`config.mk`:
```
export PLATFORM = ihp-sg13g2
export DESIGN_NAME = vga_axil_slave_flat
export DESIGN_NICKNAME = d
export VERILOG_FILES = /design/src/rtl/vga_axil_slave_pkg.sv /design/src/rtl/vga_axil_slave_if.sv /design/src/rtl/vga_axil_slave.sv /design/src/flat_wrapper.sv
export SDC_FILE = /design/constraint.sdc
export NUM_CORES = 1
export LEC_CHECK = 0
export BUFFER_PORTS_ARGS = -buffer_cell sg13g2_buf_2
export CAP_MARGIN = 5
export CORE_MARGIN = 20
export CORE_UTILIZATION = 40
export CTS_CLUSTER_DIAMETER = 40
export DETAILED_ROUTE_END_ITERATION = 12
export GPL_ROUTABILITY_DRIVEN = 0
export HOLD_SLACK_MARGIN = 0.02
export PLACE_DENSITY = 0.67
export RECOVER_POWER = 25
export SLEW_MARGIN = 20
export SYNTH_ARGS = -nofsm -noshare
export SYNTH_HDL_FRONTEND = slang
export SYNTH_SLANG_ARGS = --single-unit
```
`constraint.sdc`:
```
create_clock -name clk_i -period 2.07 [get_ports clk_i]
set_input_delay 0.1035 -clock clk_i [delete_from_list [all_inputs] [get_ports clk_i]]
set_output_delay 0.1035 -clock clk_i [all_outputs]
set_load 0.03 [all_outputs]
```
`src/rtl/vga_axil_slave_pkg.sv`:
```
// Shared constants, FSM state types and address-map helpers for the
// VGA AXI-lite slave.
package vga_axil_slave_pkg;

  localparam logic [1:0]  RESP_OKAY   = 2'b00;
  localparam logic [1:0]  RESP_SLVERR = 2'b10;

  localparam int unsigned BUF_BASE    = 4096;
  localparam int unsigned BUF_LIMIT   = 6496;

  typedef enum logic [1:0] {W_IDLE, W_COLLECT, W_RESP} w_state_t;
  typedef enum logic [1:0] {R_IDLE, R_WAIT, R_RESP}    r_state_t;

  // Font region: below the text buffer, write-only.
  function automatic logic is_font(input logic [31:0] addr);
    return addr < BUF_BASE;
  endfunction

  // Text buffer region: readable and writable.
  function automatic logic is_buf(input logic [31:0] addr);
    return (addr >= BUF_BASE) && (addr < BUF_LIMIT);
  endfunction

endpackage

```
`src/rtl/vga_axil_slave_if.sv`:
```
// AXI-lite bus seen by the VGA slave; signal names match the legacy flat ports.
interface vga_axil_slave_if #(
  parameter int unsigned C_AXI_DATA_WIDTH = 32,
  parameter int unsigned C_AXI_ADDR_WIDTH = 13
);
  logic                            s_axil_awvalid_i;
  logic                            s_axil_awready_o;
  logic [C_AXI_ADDR_WIDTH-1:0]     s_axil_awaddr_i;
  logic                            s_axil_wvalid_i;
  logic                            s_axil_wready_o;
  logic [C_AXI_DATA_WIDTH-1:0]     s_axil_wdata_i;
  logic [C_AXI_DATA_WIDTH/8-1:0]   s_axil_wstrb_i;
  logic                            s_axil_bvalid_o;
  logic                            s_axil_bready_i;
  logic [1:0]                      s_axil_bresp_o;
  logic                            s_axil_arvalid_i;
  logic                            s_axil_arready_o;
  logic [C_AXI_ADDR_WIDTH-1:0]     s_axil_araddr_i;
  logic                            s_axil_rvalid_o;
  logic                            s_axil_rready_i;
  logic [C_AXI_DATA_WIDTH-1:0]     s_axil_rdata_o;
  logic [1:0]                      s_axil_rresp_o;

  modport slave (
    input  s_axil_awvalid_i, s_axil_awaddr_i, s_axil_wvalid_i, s_axil_wdata_i,
           s_axil_wstrb_i, s_axil_bready_i, s_axil_arvalid_i, s_axil_araddr_i,
           s_axil_rready_i,
    output s_axil_awready_o, s_axil_wready_o, s_axil_bvalid_o, s_axil_bresp_o,
           s_axil_arready_o, s_axil_rvalid_o, s_axil_rdata_o, s_axil_rresp_o
  );

  modport master (
    output s_axil_awvalid_i, s_axil_awaddr_i, s_axil_wvalid_i, s_axil_wdata_i,
           s_axil_wstrb_i, s_axil_bready_i, s_axil_arvalid_i, s_axil_araddr_i,
           s_axil_rready_i,
    input  s_axil_awready_o, s_axil_wready_o, s_axil_bvalid_o, s_axil_bresp_o,
           s_axil_arready_o, s_axil_rvalid_o, s_axil_rdata_o, s_axil_rresp_o
  );
endinterface

```
`src/rtl/vga_axil_slave.sv`:
```
// AXI-lite slave bridging to the VGA display core: font/text-buffer writes
// become one-cycle commit pulses, text-buffer reads issue a request and
// capture the buffer data after RD_LATENCY cycles.
module vga_axil_slave
  import vga_axil_slave_pkg::*;
#(
  parameter int unsigned C_AXI_DATA_WIDTH = 32,
  parameter int unsigned C_AXI_ADDR_WIDTH = 13,
  parameter int unsigned RD_LATENCY       = 2
) (
  input  logic                          clk_i,
  input  logic                          rst_i,
  vga_axil_slave_if.slave               s_axil,
  output logic                          axil_wready_o,
  output logic [C_AXI_ADDR_WIDTH-1:0]   axil_waddr_o,
  output logic [C_AXI_DATA_WIDTH-1:0]   axil_wdata_o,
  output logic [C_AXI_DATA_WIDTH/8-1:0] axil_wstrb_o,
  output logic                          axil_rreq_o,
  output logic [C_AXI_ADDR_WIDTH-1:0]   axil_raddr_o,
  input  logic [C_AXI_DATA_WIDTH-1:0]   axil_rdata_i
);

  localparam int unsigned STRB_W = C_AXI_DATA_WIDTH / 8;
  localparam int unsigned CNT_W  = (RD_LATENCY > 1) ? $clog2(RD_LATENCY) : 1;

  w_state_t                    w_state;
  r_state_t                    r_state;

  logic                        aw_held, w_held;
  logic [C_AXI_ADDR_WIDTH-1:0] awaddr_q;
  logic [C_AXI_DATA_WIDTH-1:0] wdata_q;
  logic [STRB_W-1:0]           wstrb_q;

  logic                        aw_hs, w_hs, aw_done, w_done, wr_ok, wr_commit;
  logic [C_AXI_ADDR_WIDTH-1:0] cur_awaddr;
  logic [C_AXI_DATA_WIDTH-1:0] cur_wdata;
  logic [STRB_W-1:0]           cur_wstrb;

  logic                        ar_hs, rreq_pending;
  logic [C_AXI_ADDR_WIDTH-1:0] araddr_q;
  logic [CNT_W-1:0]            lat_cnt;

  // Merge held and freshly handshaken write halves; flag a commit due this edge.
  always_comb begin
    aw_hs      = s_axil.s_axil_awvalid_i & s_axil.s_axil_awready_o;
    w_hs       = s_axil.s_axil_wvalid_i  & s_axil.s_axil_wready_o;
    aw_done    = aw_held | aw_hs;
    w_done     = w_held  | w_hs;
    cur_awaddr = aw_held ? awaddr_q : s_axil.s_axil_awaddr_i;
    cur_wdata  = w_held  ? wdata_q  : s_axil.s_axil_wdata_i;
    cur_wstrb  = w_held  ? wstrb_q  : s_axil.s_axil_wstrb_i;
    wr_ok      = is_font(32'(cur_awaddr)) | is_buf(32'(cur_awaddr));
    wr_commit  = (w_state != W_RESP) && aw_done && w_done && wr_ok;
    ar_hs      = s_axil.s_axil_arvalid_i & s_axil.s_axil_arready_o;
  end

  // Write FSM: collect AW and W independently, commit once, hold B until bready.
  always_ff @(posedge clk_i) begin
    if (rst_i) begin
      w_state                 <= W_IDLE;
      aw_held                 <= 1'b0;
      w_held                  <= 1'b0;
      awaddr_q                <= '0;
      wdata_q                 <= '0;
      wstrb_q                 <= '0;
      s_axil.s_axil_awready_o <= 1'b1;
      s_axil.s_axil_wready_o  <= 1'b1;
      s_axil.s_axil_bvalid_o  <= 1'b0;
      s_axil.s_axil_bresp_o   <= RESP_OKAY;
      axil_wready_o           <= 1'b0;
      axil_waddr_o            <= '0;
      axil_wdata_o            <= '0;
      axil_wstrb_o            <= '0;
    end else begin
      axil_wready_o <= 1'b0;
      case (w_state)
        W_IDLE, W_COLLECT: begin
          if (aw_hs) begin
            aw_held                 <= 1'b1;
            awaddr_q                <= s_axil.s_axil_awaddr_i;
            s_axil.s_axil_awready_o <= 1'b0;
          end
          if (w_hs) begin
            w_held                 <= 1'b1;
            wdata_q                <= s_axil.s_axil_wdata_i;
            wstrb_q                <= s_axil.s_axil_wstrb_i;
            s_axil.s_axil_wready_o <= 1'b0;
          end
          if (aw_done && w_done) begin
            w_state                <= W_RESP;
            s_axil.s_axil_bvalid_o <= 1'b1;
            s_axil.s_axil_bresp_o  <= wr_ok ? RESP_OKAY : RESP_SLVERR;
            if (wr_ok) begin
              axil_wready_o <= 1'b1;
              axil_waddr_o  <= cur_awaddr;
              axil_wdata_o  <= cur_wdata;
              axil_wstrb_o  <= cur_wstrb;
            end
          end else if (aw_done || w_done) begin
            w_state <= W_COLLECT;
          end
        end
        W_RESP: begin
          if (s_axil.s_axil_bready_i) begin
            w_state                 <= W_IDLE;
            aw_held                 <= 1'b0;
            w_held                  <= 1'b0;
            s_axil.s_axil_bvalid_o  <= 1'b0;
            s_axil.s_axil_awready_o <= 1'b1;
            s_axil.s_axil_wready_o  <= 1'b1;
          end
        end
        default: w_state <= W_IDLE;
      endcase
    end
  end

  // Read FSM: buffer reads request and wait RD_LATENCY cycles (the request
  // cycle counts as the first); a request that would land on a commit pulse
  // is held one cycle in R_WAIT so it sees the written data.
  always_ff @(posedge clk_i) begin
    if (rst_i) begin
      r_state                 <= R_IDLE;
      rreq_pending            <= 1'b0;
      araddr_q                <= '0;
      lat_cnt                 <= '0;
      s_axil.s_axil_arready_o <= 1'b1;
      s_axil.s_axil_rvalid_o  <= 1'b0;
      s_axil.s_axil_rdata_o   <= '0;
      s_axil.s_axil_rresp_o   <= RESP_OKAY;
      axil_rreq_o             <= 1'b0;
      axil_raddr_o            <= '0;
    end else begin
      axil_rreq_o <= 1'b0;
      case (r_state)
        R_IDLE: begin
          if (ar_hs) begin
            s_axil.s_axil_arready_o <= 1'b0;
            araddr_q                <= s_axil.s_axil_araddr_i;
            if (is_buf(32'(s_axil.s_axil_araddr_i))) begin
              r_state      <= R_WAIT;
              lat_cnt      <= '0;
              rreq_pending <= wr_commit;
              axil_rreq_o  <= ~wr_commit;
              axil_raddr_o <= s_axil.s_axil_araddr_i;
            end else begin
              r_state                <= R_RESP;
              s_axil.s_axil_rvalid_o <= 1'b1;
              s_axil.s_axil_rdata_o  <= '0;
              s_axil.s_axil_rresp_o  <= RESP_SLVERR;
            end
          end
        end
        R_WAIT: begin
          if (rreq_pending) begin
            if (!wr_commit) begin
              rreq_pending <= 1'b0;
              axil_rreq_o  <= 1'b1;
              axil_raddr_o <= araddr_q;
              lat_cnt      <= '0;
            end
          end else if (lat_cnt == CNT_W'(RD_LATENCY - 1)) begin
            r_state                <= R_RESP;
            s_axil.s_axil_rvalid_o <= 1'b1;
            s_axil.s_axil_rdata_o  <= axil_rdata_i;
            s_axil.s_axil_rresp_o  <= RESP_OKAY;
          end else begin
            lat_cnt <= lat_cnt + CNT_W'(1);
          end
        end
        R_RESP: begin
          if (s_axil.s_axil_rready_i) begin
            r_state                 <= R_IDLE;
            s_axil.s_axil_rvalid_o  <= 1'b0;
            s_axil.s_axil_arready_o <= 1'b1;
          end
        end
        default: r_state <= R_IDLE;
      endcase
    end
  end

endmodule

```
`src/flat_wrapper.sv`:
```
// flat-port wrapper written by rule: the top's interface ports become plain ports
module vga_axil_slave_flat import vga_axil_slave_pkg::*;
#(
  parameter int unsigned C_AXI_DATA_WIDTH = 32,
  parameter int unsigned C_AXI_ADDR_WIDTH = 13,
  parameter int unsigned RD_LATENCY       = 2
)
  (clk_i, rst_i, axil_wready_o, axil_waddr_o, axil_wdata_o, axil_wstrb_o, axil_rreq_o, axil_raddr_o, axil_rdata_i, s_axil_s_axil_awvalid_i, s_axil_s_axil_awaddr_i, s_axil_s_axil_wvalid_i, s_axil_s_axil_wdata_i, s_axil_s_axil_wstrb_i, s_axil_s_axil_bready_i, s_axil_s_axil_arvalid_i, s_axil_s_axil_araddr_i, s_axil_s_axil_rready_i, s_axil_s_axil_awready_o, s_axil_s_axil_wready_o, s_axil_s_axil_bvalid_o, s_axil_s_axil_bresp_o, s_axil_s_axil_arready_o, s_axil_s_axil_rvalid_o, s_axil_s_axil_rdata_o, s_axil_s_axil_rresp_o);
  vga_axil_slave_if #(.C_AXI_DATA_WIDTH(C_AXI_DATA_WIDTH), .C_AXI_ADDR_WIDTH(C_AXI_ADDR_WIDTH)) s_axil_i ();
  input  logic clk_i;
  input  logic rst_i;
  output logic axil_wready_o;
  output logic [C_AXI_ADDR_WIDTH-1:0] axil_waddr_o;
  output logic [C_AXI_DATA_WIDTH-1:0] axil_wdata_o;
  output logic [C_AXI_DATA_WIDTH/8-1:0] axil_wstrb_o;
  output logic axil_rreq_o;
  output logic [C_AXI_ADDR_WIDTH-1:0] axil_raddr_o;
  input  logic [C_AXI_DATA_WIDTH-1:0] axil_rdata_i;
  input wire logic [$bits(s_axil_i.s_axil_awvalid_i)-1:0] s_axil_s_axil_awvalid_i;
  input wire logic [$bits(s_axil_i.s_axil_awaddr_i)-1:0] s_axil_s_axil_awaddr_i;
  input wire logic [$bits(s_axil_i.s_axil_wvalid_i)-1:0] s_axil_s_axil_wvalid_i;
  input wire logic [$bits(s_axil_i.s_axil_wdata_i)-1:0] s_axil_s_axil_wdata_i;
  input wire logic [$bits(s_axil_i.s_axil_wstrb_i)-1:0] s_axil_s_axil_wstrb_i;
  input wire logic [$bits(s_axil_i.s_axil_bready_i)-1:0] s_axil_s_axil_bready_i;
  input wire logic [$bits(s_axil_i.s_axil_arvalid_i)-1:0] s_axil_s_axil_arvalid_i;
  input wire logic [$bits(s_axil_i.s_axil_araddr_i)-1:0] s_axil_s_axil_araddr_i;
  input wire logic [$bits(s_axil_i.s_axil_rready_i)-1:0] s_axil_s_axil_rready_i;
  output wire logic [$bits(s_axil_i.s_axil_awready_o)-1:0] s_axil_s_axil_awready_o;
  output wire logic [$bits(s_axil_i.s_axil_wready_o)-1:0] s_axil_s_axil_wready_o;
  output wire logic [$bits(s_axil_i.s_axil_bvalid_o)-1:0] s_axil_s_axil_bvalid_o;
  output wire logic [$bits(s_axil_i.s_axil_bresp_o)-1:0] s_axil_s_axil_bresp_o;
  output wire logic [$bits(s_axil_i.s_axil_arready_o)-1:0] s_axil_s_axil_arready_o;
  output wire logic [$bits(s_axil_i.s_axil_rvalid_o)-1:0] s_axil_s_axil_rvalid_o;
  output wire logic [$bits(s_axil_i.s_axil_rdata_o)-1:0] s_axil_s_axil_rdata_o;
  output wire logic [$bits(s_axil_i.s_axil_rresp_o)-1:0] s_axil_s_axil_rresp_o;
  assign s_axil_i.s_axil_awvalid_i = s_axil_s_axil_awvalid_i;
  assign s_axil_i.s_axil_awaddr_i = s_axil_s_axil_awaddr_i;
  assign s_axil_i.s_axil_wvalid_i = s_axil_s_axil_wvalid_i;
  assign s_axil_i.s_axil_wdata_i = s_axil_s_axil_wdata_i;
  assign s_axil_i.s_axil_wstrb_i = s_axil_s_axil_wstrb_i;
  assign s_axil_i.s_axil_bready_i = s_axil_s_axil_bready_i;
  assign s_axil_i.s_axil_arvalid_i = s_axil_s_axil_arvalid_i;
  assign s_axil_i.s_axil_araddr_i = s_axil_s_axil_araddr_i;
  assign s_axil_i.s_axil_rready_i = s_axil_s_axil_rready_i;
  assign s_axil_s_axil_awready_o = s_axil_i.s_axil_awready_o;
  assign s_axil_s_axil_wready_o = s_axil_i.s_axil_wready_o;
  assign s_axil_s_axil_bvalid_o = s_axil_i.s_axil_bvalid_o;
  assign s_axil_s_axil_bresp_o = s_axil_i.s_axil_bresp_o;
  assign s_axil_s_axil_arready_o = s_axil_i.s_axil_arready_o;
  assign s_axil_s_axil_rvalid_o = s_axil_i.s_axil_rvalid_o;
  assign s_axil_s_axil_rdata_o = s_axil_i.s_axil_rdata_o;
  assign s_axil_s_axil_rresp_o = s_axil_i.s_axil_rresp_o;
  vga_axil_slave #(.C_AXI_DATA_WIDTH(C_AXI_DATA_WIDTH), .C_AXI_ADDR_WIDTH(C_AXI_ADDR_WIDTH), .RD_LATENCY(RD_LATENCY)) u_core (.clk_i(clk_i), .rst_i(rst_i), .s_axil(s_axil_i), .axil_wready_o(axil_wready_o), .axil_waddr_o(axil_waddr_o), .axil_wdata_o(axil_wdata_o), .axil_wstrb_o(axil_wstrb_o), .axil_rreq_o(axil_rreq_o), .axil_raddr_o(axil_raddr_o), .axil_rdata_i(axil_rdata_i));
endmodule
```
# ---- Yosys cells after proc, flatten, opt, wreduce, memory -nomap -nowiden
# Cells that the tools add are included.
dict set report word_totals {
  reg_bits 175
  latchBits 0
  ram_bits 0
  romBits 0
  input_bits 101
  output_inout_bits 105
  word_cells 156
  n_memories 0
}
dict set report op_classes {
  n_addsub 1
  mul 0
  n_div 0
  n_lt_le_gt_ge 5
  eq_ne 19
  n_shift 0
  n_mux 67
  bitwise 9
  reduce_logical 31
}
# op n
set op_table {}
lappend op_table {{32-bit two-way mux} 5}
lappend op_table {{13-bit two-way mux} 5}
lappend op_table {{32-bit one-hot mux with 2 select lines} 1}
lappend op_table {{13-bit less-than comparator, second input constant} 3}
lappend op_table {{1-bit two-way mux} 28}
lappend op_table {{13-bit greater-or-equal comparator, second input constant} 2}
lappend op_table {{2-bit two-way mux} 13}
lappend op_table {{13-bit one-hot mux with 2 select lines} 1}
lappend op_table {{1-bit one-hot mux with 2 select lines} 9}
lappend op_table {{3-bit AND reduction} 6}
lappend op_table {{2-bit by 1-bit != test with 1-bit output, second input constant} 7}
lappend op_table {{2-bit != test, second input constant} 6}
lappend op_table {{2-bit AND reduction} 5}
lappend op_table {{5-bit AND reduction} 2}
lappend op_table {{2-bit one-hot mux with 2 select lines} 2}
lappend op_table {{4-bit AND reduction} 2}
lappend op_table {{1-bit logical AND} 6}
lappend op_table {{2-bit one-hot mux with 3 select lines} 1}
lappend op_table {{6-bit AND reduction} 1}
lappend op_table {{2-bit nonzero test} 3}
lappend op_table {{2-bit by 1-bit equality test with 1-bit output, second input constant} 2}
lappend op_table {{2-bit equality test, second input constant} 2}
lappend op_table {{2-bit zero test} 2}
lappend op_table {{4-bit two-way mux} 1}
lappend op_table {{other kinds (11)} 17}

# ---- Longest topological paths before layout
# Gate-level depths: netlist (run 1).
dict set report depth {
  depth_word 9
  depth_mapped 9
  mapped_depth_nobuf 5
}

# ---- Worst setup path before layout (run 1)
# No wires, ideal clock.
dict set report synth_path {
  path_type {register -> register}
  start {register, netlist name u_core.s_axil.s_axil_awready_o}
  end {register u_core.axil_raddr_o[6]}
  arrival_time_ps 1073
  path_slack_ps 875
  path_stages_with_launch 8
  path_buffers 2
  path_cell_list {dfrbpq_1 a21oi_2 nor3_2 nand4_1 nand3_1 buf_4 buf_16 mux2_1}
}
dict set report synth_via {
  elab_chain_cells 7
}
# item line_no
set synth_rtl {}
lappend synth_rtl {{1-bit AND} vga_axil_slave.sv:45} ;# aw_hs = s_axil.s_axil_awvalid_i & s_axil.s_axil_awready_o;
lappend synth_rtl {{1-bit OR} vga_axil_slave.sv:47} ;# aw_done = aw_held | aw_hs;
lappend synth_rtl {{1-bit logical AND (3 in series)} vga_axil_slave.sv:53} ;# wr_commit = (w_state != W_RESP) && aw_done && w_done && wr_ok;
lappend synth_rtl {{2-bit != test (no source line)} -}
lappend synth_rtl {{5-bit AND reduction (no source line)} -}
lappend synth_rtl {{end signal, assigned} vga_axil_slave.sv:145} ;# axil_raddr_o <= s_axil.s_axil_araddr_i;
lappend synth_rtl {{end signal, assigned} vga_axil_slave.sv:159} ;# axil_raddr_o <= araddr_q;
lappend synth_rtl {{end, declared} vga_axil_slave.sv:19} ;# output logic [C_AXI_ADDR_WIDTH-1:0] axil_raddr_o,
# No other way between the ends.
# A chain may end at the register's enable or synchronous reset.

# ---- Worst setup path in the final report (run 1)
dict set report layout_path {
  start {register u_core.r_state[0]}
  end {register, netlist name u_core.s_axil.s_axil_rdata_o[12]}
}
dict set report layout_via {
  elab_chain_cells 3
}
# item line_no
set layout_rtl {}
lappend layout_rtl {{start, declared} vga_axil_slave.sv:27} ;# r_state_t r_state;
lappend layout_rtl {{start signal, assigned} vga_axil_slave.sv:123} ;# r_state <= R_IDLE;
lappend layout_rtl {{start signal, assigned} vga_axil_slave.sv:141} ;# r_state <= R_WAIT;
lappend layout_rtl {{start signal, assigned} vga_axil_slave.sv:147} ;# r_state <= R_RESP;
lappend layout_rtl {{2-bit by 1-bit equality test with 1-bit output or 2-bit zero test (tied branches)} vga_axil_slave.sv:135} ;# case (r_state)
lappend layout_rtl {{2-bit != test (no source line) (tied with other cells)} -}
lappend layout_rtl {{5-bit AND reduction (no source line)} -}
# Parallel ways exist; a longest one is shown, timed or not.

==> results of run 1 <==
[worst min-delay path by stage]
stage,to,slack [ps],cells past startpoint
finish,u_core.s_axil.s_axil_wready_o,30,4
global route,u_core.s_axil.s_axil_arready_o,30,4
CTS,u_core.s_axil.s_axil_wready_o,20,4
detailed placement,u_core.s_axil.s_axil_rvalid_o,280,2
global placement,u_core.axil_wdata_o[29],280,2
floorplan,u_core.s_axil.s_axil_rvalid_o,190,1
[synthesized netlist by cell type (8+ instances only)]
library cell  instances
nand2_1             181
dfrbpq_1            173
a21oi_1             170
nor3_1               97
mux2_1               59
buf_1                47
nand3_1              34
nand2b_1             20
nor2b_1              19
buf_2                16
nor2_1               12
buf_4                11
inv_1                11
buf_8                 8
[power by group]
group | total (uW) | internal (uW) | switching [uW]
sequential | 4940 | 4850 | 89.7
combinational | 1170 | 483 | 686
clock | 3420 | 2310 | 1110
total | 9530 | 7640 | 1880
[kinds of logic after synthesis]
kind of cell | Yosys count | synth area share [%]
compound gates | 194 | 11.9
buf+inv | 94 | 6.09
flops | 173 | 54.9
mux | 59 | 6.93
other cells | 2 | 0.0940
simple gates | 377 | 20.1
[placed cells by master (no fill, tap or decap), types with 4 or more instances in the layout]
cell type        n
nand2_1        181
dfrbpq_1       173
tiehi          173
a21oi_1        171
buf_1          171
buf_2          141
dlygate4sd3_1   98
nor3_1          97
mux2_1          59
nand3_1         34
buf_8           33
inv_1           24
nand2b_1        20
nor2b_1         19
buf_16          16
nor2_1          12
a21o_1           7
o21ai_1          5
and2_1           4
a221oi_1         4
[per-stage QoR]
stage	util (%)	instance area, um^2	power [uW]
after global placement	48.8	18500	6030
after global routing	56.8	21500	9850
final	56.8	21500	9530
after CTS	57.2	21600	9590
after detailed placement	48.8	18500	6050
after floorplan	-	16700	5680
[registers in the layout, summed over array words and instances (netlist names), 4 cells and up]
register	flops
u_core.axil_wstrb_o	4
u_core.wstrb_q	4
u_core.s_axil.s_axil_rdata_o	32
u_core.axil_wdata_o	32
u_core.wdata_q	32
u_core.axil_waddr_o	13
u_core.araddr_q	13
u_core.axil_raddr_o	13
u_core.awaddr_q	13
[critical path: cells and delay by family, from the launching register on]
kind                   cells  cell delay (ps)
DFF                        1              230
AOI/OAI and AO/OA          1              110
and+or+nand+nor            2              430
buffers and inverters      4              720
[final cells by class]
cell class | instances | area [um^2]
sequential | 173 | 8480
clock buffer | 49 | 1500
tie | 175 | 1270
multi-input combinational | 630 | 6010
inverter | 11 | 59.9
timing repair buffer | 410 | 4120
fill | 2067 | 16300
clock inverter | 13 | 70.8
[metal layers]
layer / vias to the layer above / track usage (%) / routed length, um
Metal4: 0 / 0 / 561
Metal1: 4159 / - / -
Metal3: 101 / 13.5 / 15700
Metal5: - / 0 / 0
Metal2: 3553 / 21.6 / 19900
==> results.rst, run 1 <==
.. list-table::
   :header-rows: 1

   * - Metric
     - Value
   * - Pin count of the biggest net entering global routing
     - 17
   * - Min Tclk post-route
     - 1630 ps
   * - Half-perimeter wire length of the detailed placement result
     - 27300 um
   * - Effective utilization at floorplan
     - 40.8%
   * - Critical path capture point
     - u_core.s_axil.s_axil_rdata_o[12]
   * - Tapcell Cnt
     - 0
   * - Die extent in x
     - 236 um
   * - CP arrival
     - 1870 ps
   * - Slowest Stage Delay on Critical Path
     - 280 ps
   * - Number of cell instances on the worst register-to-register path
     - 7
   * - Post-synthesis cell count
     - 899
   * - Library cell occupying the most area in the post-synthesis netlist
     - dfrbpq_1
   * - Clock tree skew after final layout
     - 5.46 ps
   * - Global route overflow
     - 0
   * - Post-cts gate resize count
     - 0
   * - Data required time of the worst path
     - 2310 ps
   * - Smallest setup slack after layout
     - 443 ps
   * - RR Endpoint
     - u_core.s_axil.s_axil_rdata_o[12]
   * - Post-layout nets
     - 1551
   * - Die Outline Area
     - 55900 um^2
   * - Netlist area before placement
     - 15400 um^2
   * - Class of the most critical setup path
     - reg -> reg
   * - Port bufs
     - 203
   * - Core region area
     - 37800 um^2
   * - Crit path capture type
     - flip-flop
   * - Setup bufs post-CTS
     - 0
   * - Clock tree from TritonCTS
     - done
   * - GRT Overall Usage
     - 8.57%
   * - Total Routed Length
     - 36200 um
   * - Count of routing violations after the opening detailed-route iteration
     - 422
   * - Launch point of the worst path
     - u_core.r_state[0]
   * - Cell type of the slowest stage on the worst timing path
     - nor2b_1
   * - Most common cell on crit path
     - buf_1
   * - Run status
     - finished, violations left
   * - CTS clk-pin slew, worst paths
     - 30 ps
   * - Wire length of the first global-routing pass
     - 56100 um
   * - Startpoint of the worst hold path
     - s_axil_s_axil_wvalid_i
   * - Area share of the largest cell type after synthesis
     - 54.9%
   * - Via count of the first global-routing pass
     - 8464
   * - Biggest fanout along the worst timing path
     - 8
   * - Longest Clk Path Bufs
     - 3
   * - Cells taking the most area after synthesis
     - dfrbpq_1 (55%), a21oi_1 (10%), nand2_1 (8.5%), mux2_1 (6.9%), nor3_1 (5.7%)
   * - Top flip-flop cell by instance count after synthesis
     - dfrbpq_1
   * - CTS Root Buffer Type
     - buf_8
   * - P_leak
     - 1.15 uW
   * - Placed cell count
     - 1301
   * - Clock latency of the later-clocked register in the worst-skew pair
     - 370 ps
   * - Depth of the CTS H-tree
     - 5
   * - Post-route DRC violation count
     - 0
   * - Fin Hold WS
     - 34.7 ps
   * - Die Span Y
     - 236 um
   * - Category of the worst setup path launch point
     - flip-flop
   * - Routed length per placed instance
     - 24.8 um
   * - Dpl ws
     - 467 ps
   * - Cts bufs inserted
     - 49
   * - Startpoint of the worst-slack reg-to-reg timing path
     - u_core.r_state[0]
   * - Number of clock sinks
     - 173
   * - Max-cap violations
     - 0
   * - Final-report max-slew violation count
     - 0
   * - Initial antenna violation count
     - 0
   * - Crit share post-route
     - 78.6%
   * - Antenna viol nets, final
     - 0
   * - Worst reg-to-reg setup slack
     - 440 ps
   * - Number of vias per cell after detailed routing
     - 5.35
   * - Hold bufs inserted after CTS
     - 98
   * - Setup TNS after final layout
     - 0 ps
   * - Pins over their fanout limit
     - 1
   * - Achievable frequency
     - 615 MHz
   * - RSZ-0062 raised after global routing
     - false
   * - Number of core rows
     - 51
   * - Ratio of cells with drive above 1 in the final layout
     - 13.4%
   * - Mean post-synth cell area
     - 17.2 um^2
   * - Area overhead of the layout relative to synthesis
     - 39.3%
   * - Cell variety after synth
     - 29
   * - Worst-path cell chain
     - nor2b_1 -> buf_1 -> buf_1 -> buf_1 -> buf_1 -> nand3_1 -> a21oi_1
   * - Total count of hold-check failures in the final report
     - 0
   * - Slew at the pin closest to its max-slew limit
     - 410 ps
   * - Number of ports placed on the die boundary
     - 206
   * - PwrDens
     - 443 nW/um^2
   * - Final Non-Filler Cells
     - 1461
   * - Vias
     - 7813
   * - Class of the tightest hold or removal check
     - in -> reg
   * - Number of synthesis warnings
     - 1
   * - Final setup violation count
     - 0
   * - Sequential element share of the synthesized area
     - 54.9%
   * - Antenna diode count
     - 0
   * - Relative slew slack
     - 83.7%
   * - Number of optimization iterations in the first detailed-route pass
     - 4
   * - Failing checks
     - fanout limit
   * - Maximum VDD drop
     - 6.26 mV
   * - Yosys reg bits
     - 173
(Power assumes the default switching activity.)
==> inputs of run 2 (changes only) <==
==> constraint.sdc (replaced) <==
create_clock -name clk_i -period 1.5 [get_ports clk_i]
set_input_delay 0.075 -clock clk_i [delete_from_list [all_inputs] [get_ports clk_i]]
set_output_delay 0.075 -clock clk_i [all_outputs]
set_load 0.03 [all_outputs]
==> run 2 against run 1 <==
  * The flow still finishes with violations (fanout limit)
  * Register-to-register slack got worse by 350 ps
  * Clock-buffer cell count unchanged
  * Sequential power increased by 38%
  * Setup slack got worse by 390 ps
  * Die area unchanged
  * Clock skew about the same
  * Utilization increased by 1.0 points
  * Via count increased by 0.90%
  * Worst hold slack improved by 49 ps
  * Clock power increased by 38%
  * Combinational power increased by 44%
  * Critical path type is now in -> reg
  * Largest power group unchanged
  * Highest routed layer is now Metal5
==> results.rst, run 2 (same netlist as run 1, synthesis figures left out) <==
.. list-table::
   :header-rows: 1

   * - Metric
     - Value
   * - Vias
     - 7883 (+0.90%)
   * - Achievable frequency
     - 690 MHz
   * - Failing checks
     - fanout limit
   * - Number of ports placed on the die boundary
     - 206 (unchanged)
   * - CTS clk-pin slew, worst paths
     - 30 ps (about the same)
   * - Startpoint of the worst-slack reg-to-reg timing path
     - u_core.r_state[1]
   * - Final-report max-slew violation count
     - 0 (unchanged)
   * - Area of all placed cells without fillers
     - 21900 um^2 (+1.8%)
   * - Global route overflow
     - 0 (unchanged)
   * - Min Tclk post-route
     - 1450 ps
   * - Number of optimization iterations in the first detailed-route pass
     - 4 (unchanged)
   * - Count of routing violations after the opening detailed-route iteration
     - 406 (-3.8%)
   * - Die Span Y
     - 236 um (unchanged)
   * - Worst reg-to-reg setup slack
     - 90 ps (-350 ps)
   * - Final Non-Filler Cells
     - 1492 (+2.1%)
   * - CTS Root Buffer Type
     - buf_8
   * - Antenna viol nets, final
     - 0 (unchanged)
   * - Total Routed Length
     - 36500 um (+0.87%)
   * - Class of the tightest hold or removal check
     - in -> reg
   * - Pin count of the biggest net entering global routing
     - 17 (unchanged)
   * - Area occupied by multi-input gates
     - 6030 um^2 (+0.30%)
   * - Post-Route Utilization
     - 57.8% (+1.0 points)
   * - Biggest fanout along the worst timing path
     - 8 (unchanged)
   * - Number of core rows
     - 51 (unchanged)
   * - Core region area
     - 37800 um^2 (unchanged)
   * - Number of clock sinks
     - 173 (unchanged)
   * - Run status
     - finished, violations left
   * - Global Route Metal4 Usage
     - 0.165% (+0.16 points)
   * - Most common library cell in the layout ignoring fill and taps
     - nand2_1
   * - Critical path capture point
     - u_core.s_axil.s_axil_rdata_o[27]
   * - Pins over their fanout limit
     - 1 (unchanged)
   * - Tapcell Cnt
     - 0 (unchanged)
   * - Ratio of cells with drive above 1 in the final layout
     - 14.9% (+1.5 points)
   * - P_leak
     - 1.14 uW (-0.88%)
   * - Post-route DRC violation count
     - 0 (unchanged)
   * - Depth of the CTS H-tree
     - 5 (unchanged)
   * - Number of vias per cell after detailed routing
     - 5.28 (-1.2%)
   * - RR Endpoint
     - u_core.s_axil.s_axil_rdata_o[15]
   * - Top Usage Layer GRT
     - Metal2
   * - Via count of the first global-routing pass
     - 8463 (-0.012%)
   * - Crit share post-route
     - 96.7%
   * - Clock tree skew after final layout
     - 5.34 ps (-0.119 ps)
   * - Metal3 track utilization from global routing
     - 13.5% (about the same)
   * - RSZ-0062 raised after global routing
     - false
   * - Number of cell instances on the worst register-to-register path
     - 7 (unchanged)
   * - Highest-count cells in the layout ignoring fill and taps
     - nand2_1 (180), buf_1 (179), dfrbpq_1 (173), tiehi (173), a21oi_1 (170)
   * - Die Outline Area
     - 55900 um^2 (unchanged)
   * - Metal2 usage
     - 21.9% (+0.32 points)
   * - Half-perimeter wire length of the detailed placement result
     - 27400 um (+0.58%)
   * - PwrDens
     - 603 nW/um^2 (+36%)
   * - Routed length per placed instance
     - 24.5 um (-1.2%)
   * - Area occupied by registers
     - 8480 um^2 (unchanged)
   * - Total count of hold-check failures in the final report
     - 0 (unchanged)
   * - Maximum VDD drop
     - 7.22 mV (+15%)
   * - Post-layout nets
     - 1582 (+2.0%)
   * - Initial antenna violation count
     - 0 (unchanged)
   * - Wire length of the first global-routing pass
     - 56400 um (+0.63%)
   * - Area overhead of the layout relative to synthesis
     - 41.7%
   * - Max-cap violations
     - 0 (unchanged)
   * - Crit path capture type
     - flip-flop
   * - Final setup violation count
     - 0 (unchanged)
   * - Port bufs
     - 203 (unchanged)
   * - Largest registers
     - u_core.axil_wdata_o: 32 flops, u_core.s_axil.s_axil_rdata_o: 32 flops, u_core.wdata_q: 32 flops
   * - Clock tree from TritonCTS
     - done
   * - Class of the most critical setup path
     - in -> reg
   * - Placed cell count
     - 1328 (+2.1%)
   * - Total placed instance area
     - 18800 um^2 (+1.7%)
   * - GRT Overall Usage
     - 8.68% (+0.10 points)
   * - Clock latency of the later-clocked register in the worst-skew pair
     - 370 ps (about the same)
   * - Launch point of the worst path
     - s_axil_s_axil_araddr_i[6]
   * - Effective utilization at floorplan
     - 40.8% (unchanged)
   * - Data required time of the worst path
     - 1740 ps (-570 ps)
   * - Setup TNS after final layout
     - 0 ps (unchanged)
   * - CP arrival
     - 1690 ps (-180 ps)
   * - Relative slew slack
     - 87.4% (+3.7 points)
   * - Antenna diode count
     - 0 (unchanged)
   * - Fill cell total of the finished layout
     - 2033 (-1.6%)
   * - Category of the worst setup path launch point
     - input port
   * - Longest Clk Path Bufs
     - 3 (unchanged)
   * - Cts bufs inserted
     - 49 (unchanged)
   * - Slew at the pin closest to its max-slew limit
     - 316 ps (-93.2 ps)
   * - Die extent in x
     - 236 um (unchanged)
## run 2: cell count changes in the layout (fill, tap and decap cells not counted), sizes merged
cell and change:
buf +30, dlygate4sd3 +1
## run 2: final cells by class
| class | count | share of cell area [%] |
|---|---|---|
| Tie cell | 175 | 5.80 |
| Multi-Input combinational cell | 630 | 27.5 |
| Clock buffer | 49 | 6.87 |
| Sequential cell | 173 | 38.7 |
| Timing Repair Buffer | 441 | 20.5 |
| Inverter | 11 | 0.274 |
| Clock inverter | 13 | 0.323 |
## run 2: worst max-delay path, stage by stage
cell and delay [ps]:
dlygate4sd3_1 370, buf_2 80, a21o_1 120, a221oi_1 260
buf_1 200, a21o_2 200, buf_1 180, nand2_1 100
a21oi_1 90
## run 2: metal layers
layer	routed length [um]	share of wire [%]
Metal2	20000	55
Metal3	15700	43
Metal4	769	2.1
Metal5	15	0.041
## run 2: power by group
part           internal [uW]  switching, uW  total (uW)
Combinational            709            967        1680
Sequential              6690            115        6810
Clock                   3190           1520        4710
Total                  10600           2600       13200
## run 2: repair_timing
action,4_1_cts,5_1_grt
setup buffers,0,3
endpoints found under the setup margin,0,62
hold endpoints to repair,135,0
resized for setup,0,10
hold buffers,99,0
## run 2: how the worst min path moves through the flow
stage | start | to | cells after the start
after floorplan | s_axil_s_axil_rready_i | u_core.s_axil.s_axil_rvalid_o | 1
after global placement | s_axil_s_axil_wdata_i[22] | u_core.wdata_q[22] | 3
after detailed placement | axil_rdata_i[25] | u_core.s_axil.s_axil_rdata_o[25] | 3
after CTS | rst_i | u_core.s_axil.s_axil_rdata_o[13] | 3
after global routing | rst_i | u_core.s_axil.s_axil_rdata_o[13] | 3
final | rst_i | u_core.s_axil.s_axil_rdata_o[13] | 3
## run 2: per-stage QoR
step,hold WS (ps),power [uW],setup slack [ps]
2_1_floorplan,162,7840,305
3_3_place_gp,252,8370,42.3
3_5_place_dp,257,8390,26.8
4_1_cts,68.4,13300,24.6
5_1_grt,85.5,13700,0.167
6_report,83.4,13200,50.2
==> inputs of run 3 (changes only) <==
--- a/config.mk
+++ b/config.mk
@@ -5,15 +5,15 @@
 export SDC_FILE = /design/constraint.sdc
 export NUM_CORES = 1
 export LEC_CHECK = 0
-export BUFFER_PORTS_ARGS = -buffer_cell sg13g2_buf_2
 export CAP_MARGIN = 5
 export CORE_MARGIN = 20
-export CORE_UTILIZATION = 40
+export CORE_UTILIZATION = 30
 export CTS_CLUSTER_DIAMETER = 40
 export DETAILED_ROUTE_END_ITERATION = 12
+export DONT_BUFFER_PORTS = 1
 export GPL_ROUTABILITY_DRIVEN = 0
 export HOLD_SLACK_MARGIN = 0.02
-export PLACE_DENSITY = 0.67
+export PLACE_DENSITY = 0.49
 export RECOVER_POWER = 25
 export SLEW_MARGIN = 20
 export SYNTH_ARGS = -nofsm -noshare
==> run 3 against run 2 <==
  * The flow finishes with violations (hold timing, fanout limit)
  * Clock power increased by 1%
  * Die area is 27% higher
  * Sequential share of layout area up 1.3 points
  * Fmax grew 3.8%
  * Register-to-register slack about the same
  * Cell area shrank 3.3%
  * Critical path depth shrank 1
  * Cell count down 12%
  * Combinational power fell by 16%
  * Via count is 8.6% lower
  * Non-clock buffer count fell by 172
  * Flip-flop and latch count stayed put
  * Critical path type is now reg -> reg
  * Largest power group unchanged
  * Highest routed layer is now Metal4
==> results.rst, run 3 (same netlist as run 1, synthesis figures left out) <==
.. list-table::
   :header-rows: 1

   * - Metric
     - Value
   * - Min Tclk post-route
     - 1400 ps (-52.9 ps)
   * - Area overhead of the layout relative to synthesis
     - 37.0%
   * - Number of optimization iterations in the first detailed-route pass
     - 4 (unchanged)
   * - Failing checks
     - hold timing, fanout limit
   * - Area occupied by multi-input gates
     - 6020 um^2 (about the same)
   * - Count of routing violations after the opening detailed-route iteration
     - 303 (-25%)
   * - Startpoint of the worst hold path
     - rst_i
   * - Routed length per placed instance
     - 28.6 um (+17%)
   * - Achievable frequency
     - 716 MHz (+3.8%)
   * - Cell depth of the worst min-delay path
     - 2 (-1)
   * - Pin count of the biggest net entering global routing
     - 184 (+167)
   * - GRT Overall Usage
     - 6.77% (-1.9 points)
   * - Final-report max-slew violation count
     - 0 (unchanged)
   * - Biggest fanout along the worst timing path
     - 8 (unchanged)
   * - Most common library cell in the layout ignoring fill and taps
     - nand2_1
   * - Slew at the pin closest to its max-slew limit
     - 283 ps (-33.3 ps)
   * - Cts bufs inserted
     - 49 (unchanged)
   * - Highest-count cells in the layout ignoring fill and taps
     - nand2_1 (181), tiehi (173), dfrbpq_1 (172)
   * - Vias
     - 7203 (-8.6%)
   * - Top routing layer in use
     - Metal4
   * - Crit path capture type
     - flip-flop
   * - Largest registers
     - u_core.axil_wdata_o: 32 flops, u_core.s_axil.s_axil_rdata_o: 32 flops, u_core.wdata_q: 32 flops
   * - Antenna viol nets, final
     - 0 (unchanged)
   * - Core region area
     - 50500 um^2 (+34%)
   * - Depth of the CTS H-tree
     - 5 (unchanged)
   * - Relative slew slack
     - 88.7% (+1.3 points)
   * - Effective utilization at floorplan
     - 30.6% (-10 points)
   * - RSZ-0062 raised after global routing
     - false
   * - Number of clock sinks
     - 173 (unchanged)
   * - Fin Hold WS
     - -43.0 ps (-126 ps)
   * - Post-route DRC violation count
     - 0 (unchanged)
   * - Category of the worst setup path launch point
     - flip-flop
   * - Detail Route Metal3 WL
     - 16900 um (+7.6%)
   * - Startpoint of the worst-slack reg-to-reg timing path
     - u_core.aw_held
   * - Port bufs
     - 0 (-100%)
   * - Sum of routed wire segments on Metal2
     - 20500 um (+2.1%)
   * - Clock tree from TritonCTS
     - done
   * - Longest Clk Path Bufs
     - 3 (unchanged)
   * - Clock latency of the later-clocked register in the worst-skew pair
     - 370 ps (about the same)
   * - CTS Root Buffer Type
     - buf_8
   * - Data required time of the worst path
     - 1740 ps (about the same)
   * - Number of vias per cell after detailed routing
     - 5.46 (+3.3%)
   * - Ratio of cells with drive above 1 in the final layout
     - 7.58% (-7.3 points)
   * - Max-cap violations
     - 0 (unchanged)
   * - Class of the tightest hold or removal check
     - in -> reg
   * - Crit share post-route
     - 93.1% (-3.5 points)
   * - Launch point of the worst path
     - u_core.aw_held
   * - Wire length of the first global-routing pass
     - 55700 um (-1.3%)
   * - Area occupied by registers
     - 8480 um^2 (about the same)
   * - Die extent in x
     - 267 um (+13%)
   * - Die Span Y
     - 267 um (+13%)
   * - Pins over their fanout limit
     - 3 (+2)
   * - Antenna diode count
     - 0 (unchanged)
   * - CTS clk-pin slew, worst paths
     - 30 ps (about the same)
   * - Tapcell Cnt
     - 0 (unchanged)
   * - Fill cell total of the finished layout
     - 3107 (+53%)
   * - Class of the most critical setup path
     - reg -> reg
   * - Maximum VDD drop
     - 15.2 mV (+110%)
   * - Initial antenna violation count
     - 0 (unchanged)
   * - Terminating pin of the worst hold path
     - u_core.s_axil.s_axil_wready_o
   * - Post-Route Utilization
     - 41.9% (-16 points)
   * - Total Routed Length
     - 37800 um (+3.6%)
   * - Metal4 Routed Length
     - 487 um (-37%)
   * - Setup TNS after final layout
     - 0 ps (unchanged)
   * - PwrDens
     - 625 nW/um^2 (+3.7%)
   * - Total count of hold-check failures in the final report
     - 4 (+4)
   * - P_leak
     - 1.97 uW (+72%)
   * - Half-perimeter wire length of the detailed placement result
     - 26100 um (-4.8%)
   * - Run status
     - finished, violations left
   * - Number of cell instances on the worst register-to-register path
     - 8 (+1)
   * - Via count of the first global-routing pass
     - 7546 (-11%)
   * - Post-layout nets
     - 1410 (-11%)
   * - Worst reg-to-reg setup slack
     - 100 ps (about the same)
   * - Number of core rows
     - 59 (+16%)
   * - CP arrival
     - 1640 ps (-50 ps)
   * - Global route overflow
     - 0 (unchanged)
   * - Die Outline Area
     - 71200 um^2 (+27%)
   * - Final setup violation count
     - 0 (unchanged)
   * - Number of ports placed on the die boundary
     - 206 (unchanged)
   * - Clock tree skew after final layout
     - 7.97 ps (+2.63 ps)
   * - RR Endpoint
     - u_core.axil_raddr_o[6]
==> run 3: routing by layer <==
metal | up-vias | global-route usage, %
Metal2 | 3270 | 16.8
Metal5 | - | 0
Metal1 | 3868 | -
Metal3 | 65 | 10.8
Metal4 | 0 | 0.0241
==> run 3: worst max-delay path, cell delays in order (launching register included) <==
cell	delay, ps
dfrbpq_2	220
buf_4	130
and2_1	100
a22oi_1	120
nand3_1	80
nand3_1	180
buf_2	140
buf_2	140
mux2_1	160
==> run 3: area by class of cell <==
class	count	share of cell area, %
repair buffers	269	17.8
clock buffers	49	7.11
clock inverters	13	0.334
multi-input cells	630	28.5
inverters	11	0.283
tie cells	175	6.00
flip-flops and latches	173	40.1
==> run 3: report_power, final <==
group	switching [uW]	internal, uW
registers	345	6690
logic	691	717
clock network	1580	3190
total	2620	10600
==> run 3: how the worst max path moves through the flow <==
stage,to,cells after the start
finish,u_core.axil_raddr_o[6],8
global route,u_core.axil_raddr_o[6],8
CTS,u_core.awaddr_q[6],7
detailed placement,u_core.axil_raddr_o[4],8
global placement,u_core.axil_raddr_o[5],8
floorplan,u_core.axil_raddr_o[6],7
==> run 3: stage by stage <==
stage,hold WS [ps],total power [uW],cell area (um^2),cells,setup slack [ps]
4_1_cts,-180,13300,21000,1315,23.8
6_report,-43.0,13200,21200,1320,103
5_1_grt,58.5,13700,21200,1320,1.93
2_1_floorplan,162,7840,16700,1072,305
3_3_place_gp,177,8140,16800,1090,14.1
3_5_place_dp,170,8150,16800,1090,27.9
==> run 3: repair_timing <==
action,in CTS,in global routing
endpoints found under the setup margin,0,73
setup buffers,0,2
hold buffers,163,3
hold endpoints to repair,172,73
gates resized for setup,0,10
